**src/rtl/rr_arbiter_x_in.sv**
```systemverilog
// Round-robin output-port arbiter: registered one-hot grant held until the
// holder releases or aborts, with a self-maintained rotating priority token.
module rr_arbiter_x_in #(
  parameter int IO_SIZE = 5,
  parameter int IO_w    = 3
) (
  input  logic               clk,
  input  logic               rst_n,
  input  logic [IO_SIZE-1:0] request,
  input  logic               release_in,
  output logic [IO_SIZE-1:0] grant,
  output logic [IO_w-1:0]    grant_id,
  output logic               grant_valid,
  output logic [IO_w-1:0]    token
);

  typedef enum logic [0:0] {IDLE = 1'b0, BUSY = 1'b1} state_t;

  state_t               state_r, state_s;
  logic [IO_SIZE-1:0]   grant_r, grant_s;
  logic [IO_w-1:0]      grant_id_r, grant_id_s;
  logic                 grant_valid_r, grant_valid_s;
  logic [IO_w-1:0]      token_r, token_s;
  logic [IO_SIZE-1:0]   eligible_s;
  logic [IO_SIZE-1:0]   win_onehot_s;
  logic [IO_w:0]        pick_s;
  logic                 win_found_s;
  logic [IO_w-1:0]      win_idx_s;
  logic                 end_evt_s;

  // Circular scan from start; lowest offset wins. Returns {found, index}.
  function automatic logic [IO_w:0] rr_pick(input logic [IO_SIZE-1:0] req,
                                            input logic [IO_w-1:0]    start);
    logic [IO_w:0] res;
    int            j;
    res = '0;
    for (int k = IO_SIZE - 1; k >= 0; k--) begin
      j = int'(start) + k;
      if (j >= IO_SIZE) j = j - IO_SIZE;
      else              j = j;
      if (req[j]) res = {1'b1, IO_w'(j)};
      else        res = res;
    end
    return res;
  endfunction

  // Index just past i, wrapping so the token never leaves 0..IO_SIZE-1.
  function automatic logic [IO_w-1:0] rr_next(input logic [IO_w-1:0] i);
    logic [IO_w-1:0] n;
    if (i == IO_w'(IO_SIZE - 1)) n = '0;
    else                         n = i + IO_w'(1);
    return n;
  endfunction

  // Eligible requests: the current holder is masked out of re-arbitration.
  always_comb begin
    eligible_s = request;
    for (int i = 0; i < IO_SIZE; i++) begin
      if (state_r == BUSY && IO_w'(i) == grant_id_r) eligible_s[i] = 1'b0;
      else                                           eligible_s[i] = request[i];
    end
  end

  assign pick_s      = rr_pick(eligible_s, token_r);
  assign win_found_s = pick_s[IO_w];
  assign win_idx_s   = pick_s[IO_w-1:0];
  assign end_evt_s   = release_in | ~request[grant_id_r];

  // One-hot decode of the arbitration winner.
  always_comb begin
    win_onehot_s = '0;
    for (int i = 0; i < IO_SIZE; i++) begin
      if (IO_w'(i) == win_idx_s) win_onehot_s[i] = 1'b1;
      else                       win_onehot_s[i] = 1'b0;
    end
  end

  // Next-state and next-output logic.
  always_comb begin
    state_s       = state_r;
    grant_s       = grant_r;
    grant_id_s    = grant_id_r;
    grant_valid_s = grant_valid_r;
    token_s       = token_r;
    case (state_r)
      IDLE: begin
        if (win_found_s) begin
          state_s       = BUSY;
          grant_s       = win_onehot_s;
          grant_id_s    = win_idx_s;
          grant_valid_s = 1'b1;
          token_s       = rr_next(win_idx_s);
        end else begin
          state_s = IDLE;
        end
      end
      BUSY: begin
        if (end_evt_s) begin
          if (win_found_s) begin
            state_s       = BUSY;
            grant_s       = win_onehot_s;
            grant_id_s    = win_idx_s;
            grant_valid_s = 1'b1;
            token_s       = rr_next(win_idx_s);
          end else begin
            state_s       = IDLE;
            grant_s       = '0;
            grant_valid_s = 1'b0;
          end
        end else begin
          state_s = BUSY;
        end
      end
      default: begin
        state_s       = IDLE;
        grant_s       = '0;
        grant_id_s    = '0;
        grant_valid_s = 1'b0;
        token_s       = '0;
      end
    endcase
  end

  // State and output registers.
  always_ff @(posedge clk or negedge rst_n) begin
    if (!rst_n) begin
      state_r       <= IDLE;
      grant_r       <= '0;
      grant_id_r    <= '0;
      grant_valid_r <= 1'b0;
      token_r       <= '0;
    end else begin
      state_r       <= state_s;
      grant_r       <= grant_s;
      grant_id_r    <= grant_id_s;
      grant_valid_r <= grant_valid_s;
      token_r       <= token_s;
    end
  end

  assign grant       = grant_r;
  assign grant_id    = grant_id_r;
  assign grant_valid = grant_valid_r;
  assign token       = token_r;

endmodule

```
**config.mk**
```make
export PLATFORM = ihp-sg13g2
export DESIGN_NAME = rr_arbiter_x_in
export DESIGN_NICKNAME = d
export VERILOG_FILES = /design/src/rtl/rr_arbiter_x_in.sv
export SDC_FILE = /design/constraint.sdc
export NUM_CORES = 1
export LEC_CHECK = 0
export BUFFER_PORTS_ARGS = -buffer_cell sg13g2_buf_4
export CORE_MARGIN = 24
export CORE_UTILIZATION = 55
export CTS_CLUSTER_SIZE = 7
export DETAILED_ROUTE_END_ITERATION = 16
export PLACE_DENSITY = 0.86
export SLEW_MARGIN = 25
export SYNTH_ARGS = -nofsm -noshare
export SYNTH_HDL_FRONTEND = slang
export SYNTH_SLANG_ARGS = --single-unit
```
**constraint.sdc**
```tcl
create_clock -name clk -period 2.1 [get_ports clk]
set_clock_uncertainty 0.2 [all_clocks]
set_input_delay 0.42 -clock clk [delete_from_list [all_inputs] [get_ports clk]]
set_output_delay 0.42 -clock clk [all_outputs]
set_load 0.05 [all_outputs]
```
==> impl_metrics.py <==
metrics = {
    "min_path": {
        "hp-class": "flop to flop",
        "min_path_cells": 2,
        "whs_endpoint": "grant[1]",
        "hold_start": "grant[1]",
    },
    "sta": {
        "fin_crit_ns": 1.962,
        "drv_fanout": 0,
        "hold_viol_final": 0,
        "period_share_pct": 93.45,
        "timing.fmax_mhz": 509.6,
        "finalSetupViolCount": 0,
        "finalMaxSlewViolations": 0,
        "relSlewSlack_pct": 89.99,
        "worst_pin_slew_ns": 0.2509,
    },
    "logic_synthesis": {
        "seq_area_frac_synth_pct": 27.47,
        "syn_avg_cell_area_um2": 13.18,
        "synth_cells": 176,
        "netlist-cell-type-count": 34,
        "syn-num-nets": 184,
        "synthesis.area_um2": 2319,
        "yosys_warnings": 1,
        "synth-seq-cells": 13,
    },
    "final_layout": {
        "fin_area_um2": 2738,
        "final_cell_count_no_fill": 213,
        "drive_gt1_share_pct": 21.60,
        "multiInputGateArea_um2": 1511,
        "seqCellArea_um2": 638.7,
        "area_delta_synth_final_pct": 18.08,
        "fillCellCount": 198,
        "antenna_cells": 0,
        "final_nets": 222,
    },
    "cts": {
        "clk_latency_ns": 0.18,
        "cts_tree": "built",
        "cts_max_path_buffers": 2,
        "cts_hold_buf": 0,
        "cts.sinks": 13,
        "cts_made_buffers": 3,
        "htree_levels": 1,
        "cts_root_buf": "buf_2",
        "cts.reportedPaths.clkPinSlew_ns": 0.07,
    },
    "worst_setup_path": {
        "r2r_slack_ns": 0.14,
        "r2r-start": "state_r",
        "crit_type": "flop to flop",
        "arrival_ns": 1.81,
        "rr_worst_depth": 12,
        "crit_required_ns": 1.95,
        "startpoint_type": "flop",
        "r2r-end": "token[1]",
        "cp-end-kind": "flop",
        "crit_path_max_fanout": 6,
    },
    "power": {
        "power_leakage_nw": 91.55,
        "p_per_area_nw_per_um2": 749.6,
        "ir_drop_mv": 5.972,
    },
    "detailed_routing": {
        "drt-pass1-iter-count": 4,
        "viasPerCell": 6.873,
        "drtIter0Drc": 102,
        "vias": 1464,
        "routed_wl_um": 5210,
        "wl_per_cell_um": 24.46,
        "ant_nets": 0,
        "drc": 0,
    },
    "global_route": {
        "grt_pass1_vias": 1379,
        "grtUsageTotal_pct": 5.900,
        "antenna_found_initial": 0,
        "grt_pass1_wl_um": 8481,
        "grt-ovfl-total": 0,
        "grt_max_degree": 9,
    },
    "placement": {
        "dpl_cell_area_um2": 2647,
        "portBuffers": 19,
        "gp_congestion": 0.5299,
        "dp_cells": 206,
        "post-dp-hpwl_um": 4263,
    },
    "run_status": {
        "outcome": "finished, final reports clean",
    },
    "floorplan": {
        "die_y_um": 112.9,
        "die_area_um2": 12750,
        "start_util_pct": 59.17,
        "tapCellCount": 0,
        "pin_count": 20,
        "coreArea_um2": 3919,
        "rows": 16,
        "die_w_um": 112.9,
    },
    "run": {
        "max-cap-violations": 0,
    },
}
Yosys cell counts, drive strengths merged:
master   n  area, um^2
a21oi   16       172.4
o21ai   13       117.9
nor2b    4       43.55
dfrbpq  13       636.9
buf      9       125.2
nand3b   1       12.70
and2     7       63.50
nand3    7       63.50
inv     10       59.88
nor2    15       112.5
or2      2       18.14
a221oi   5       72.58
nor3     8       72.58
a21o    13       166.9
xor2     1       14.52
nor4     3       32.66
and3     3       38.10
mux4     1       38.10
and4     2       29.03
nand4    1       10.89
mux2     6       108.9
nand2   22       163.3
xnor2    1       14.52
nand2b   6       54.43
a22oi    7       75.94
power breakdown:
group / internal [W] / total, W / switching [W]
clock network: 0.0000302 / 0.0000814 / 0.0000511
registers: 0.000490 / 0.000561 / 0.0000714
logic: 0.000617 / 0.00141 / 0.000792
total: 0.00114 / 0.00205 / 0.000915
critical path, stage by stage (launching register included):
cell and delay (ns):
dfrbpq_1 0.22, nor2b_2 0.16, buf_8 0.11, a21oi_2 0.08, buf_1 0.12, a22oi_1 0.12
and4_2 0.24, a21oi_1 0.04, nor4_1 0.15, a221oi_1 0.08, buf_2 0.13, xor2_1 0.11
o21ai_1 0.09
how the worst max path moves through the flow:
stage | startpoint | end | slack, ns | cells past startpoint
2_1_floorplan | grant_id[0] | grant[3] | 0.10 | 10
3_3_place_gp | request[2] | grant[0] | 0.09 | 11
3_5_place_dp | request[0] | grant[0] | 0.06 | 11
4_1_cts | token[0] | token[1] | 0.03 | 9
5_1_grt | state_r | grant[3] | -0.002 | 11
6_report | state_r | token[1] | 0.14 | 12
layout make-up:
| class | instances | share of cell area [%] |
|---|---|---|
| clock buffers | 3 | 0.9940 |
| flip-flops and latches | 13 | 23.33 |
| multi-input cells | 144 | 55.20 |
| clock inverters | 1 | 0.1988 |
| inverters | 10 | 2.187 |
| repair buffers | 42 | 18.09 |
cells in the final DEF, fill, tap and decap left out, drive strengths merged:
master  count
buf        45
nand2      22
a21oi      16
nor2       15
o21ai      13
dfrbpq     13
a21o       13
inv        11
nor3        8
a22oi       7
and2        7
nand3       7
nand2b      6
mux2        6
a221oi      5
nor2b       4
and3        3
nor4        3
or2         2
and4        2
mux4        1
xnor2       1
nand3b      1
nand4       1
xor2        1
repair_timing:
item / CTS / global route
setup buffers: 0 / 3
endpoints found under the setup margin: 0 / 11
gates resized for setup: 0 / 8
cells by family after synthesis:
family,count (synthesis),share of synthesized area [%]
DFF,13,27.47
AOI/OAI and AO/OA,54,26.13
muxes,7,6.339
xor gates and xnor gates,2,1.252
and+or+nand+nor,81,30.83
buffers and inverters,19,7.982
metrics by stage:
| step | utilization, % | total power, W | worst slack, ns | TNS, ns | hold WS [ns] |
|---|---|---|---|---|---|
| after CTS | 68.38 | 0.001993 | 0.03450 | 0 | 0.1096 |
| after global routing | 69.86 | 0.002203 | -0.002380 | -0.002380 | 0.1265 |
| after global placement | 67.55 | 0.001871 | 0.08731 | 0 | 0.08151 |
| after floorplan | - | 0.001561 | 0.1023 | 0 | 0.1837 |
| final | 69.86 | 0.002052 | 0.1375 | 0 | 0.1087 |
| after detailed placement | 67.55 | 0.001905 | 0.05514 | 0 | 0.08861 |
sequential cells by signal, indices dropped and copies added (netlist names):
| signal | cells |
|---|---|
| token | 3 |
| grant | 5 |
| grant_id | 3 |
| state_r | 1 |
| grant_valid | 1 |
metal layers:
layer   up-vias  GRT usage (%)  wire (um)  share of wire [%]
Metal1      715              -          -                  -
Metal2      658          14.80       2488                 48
Metal3       91          9.261       2359                 45
Metal4        0         0.1888        362                6.9
Metal5        -              0          0                  0
(Power assumes the default switching activity.)
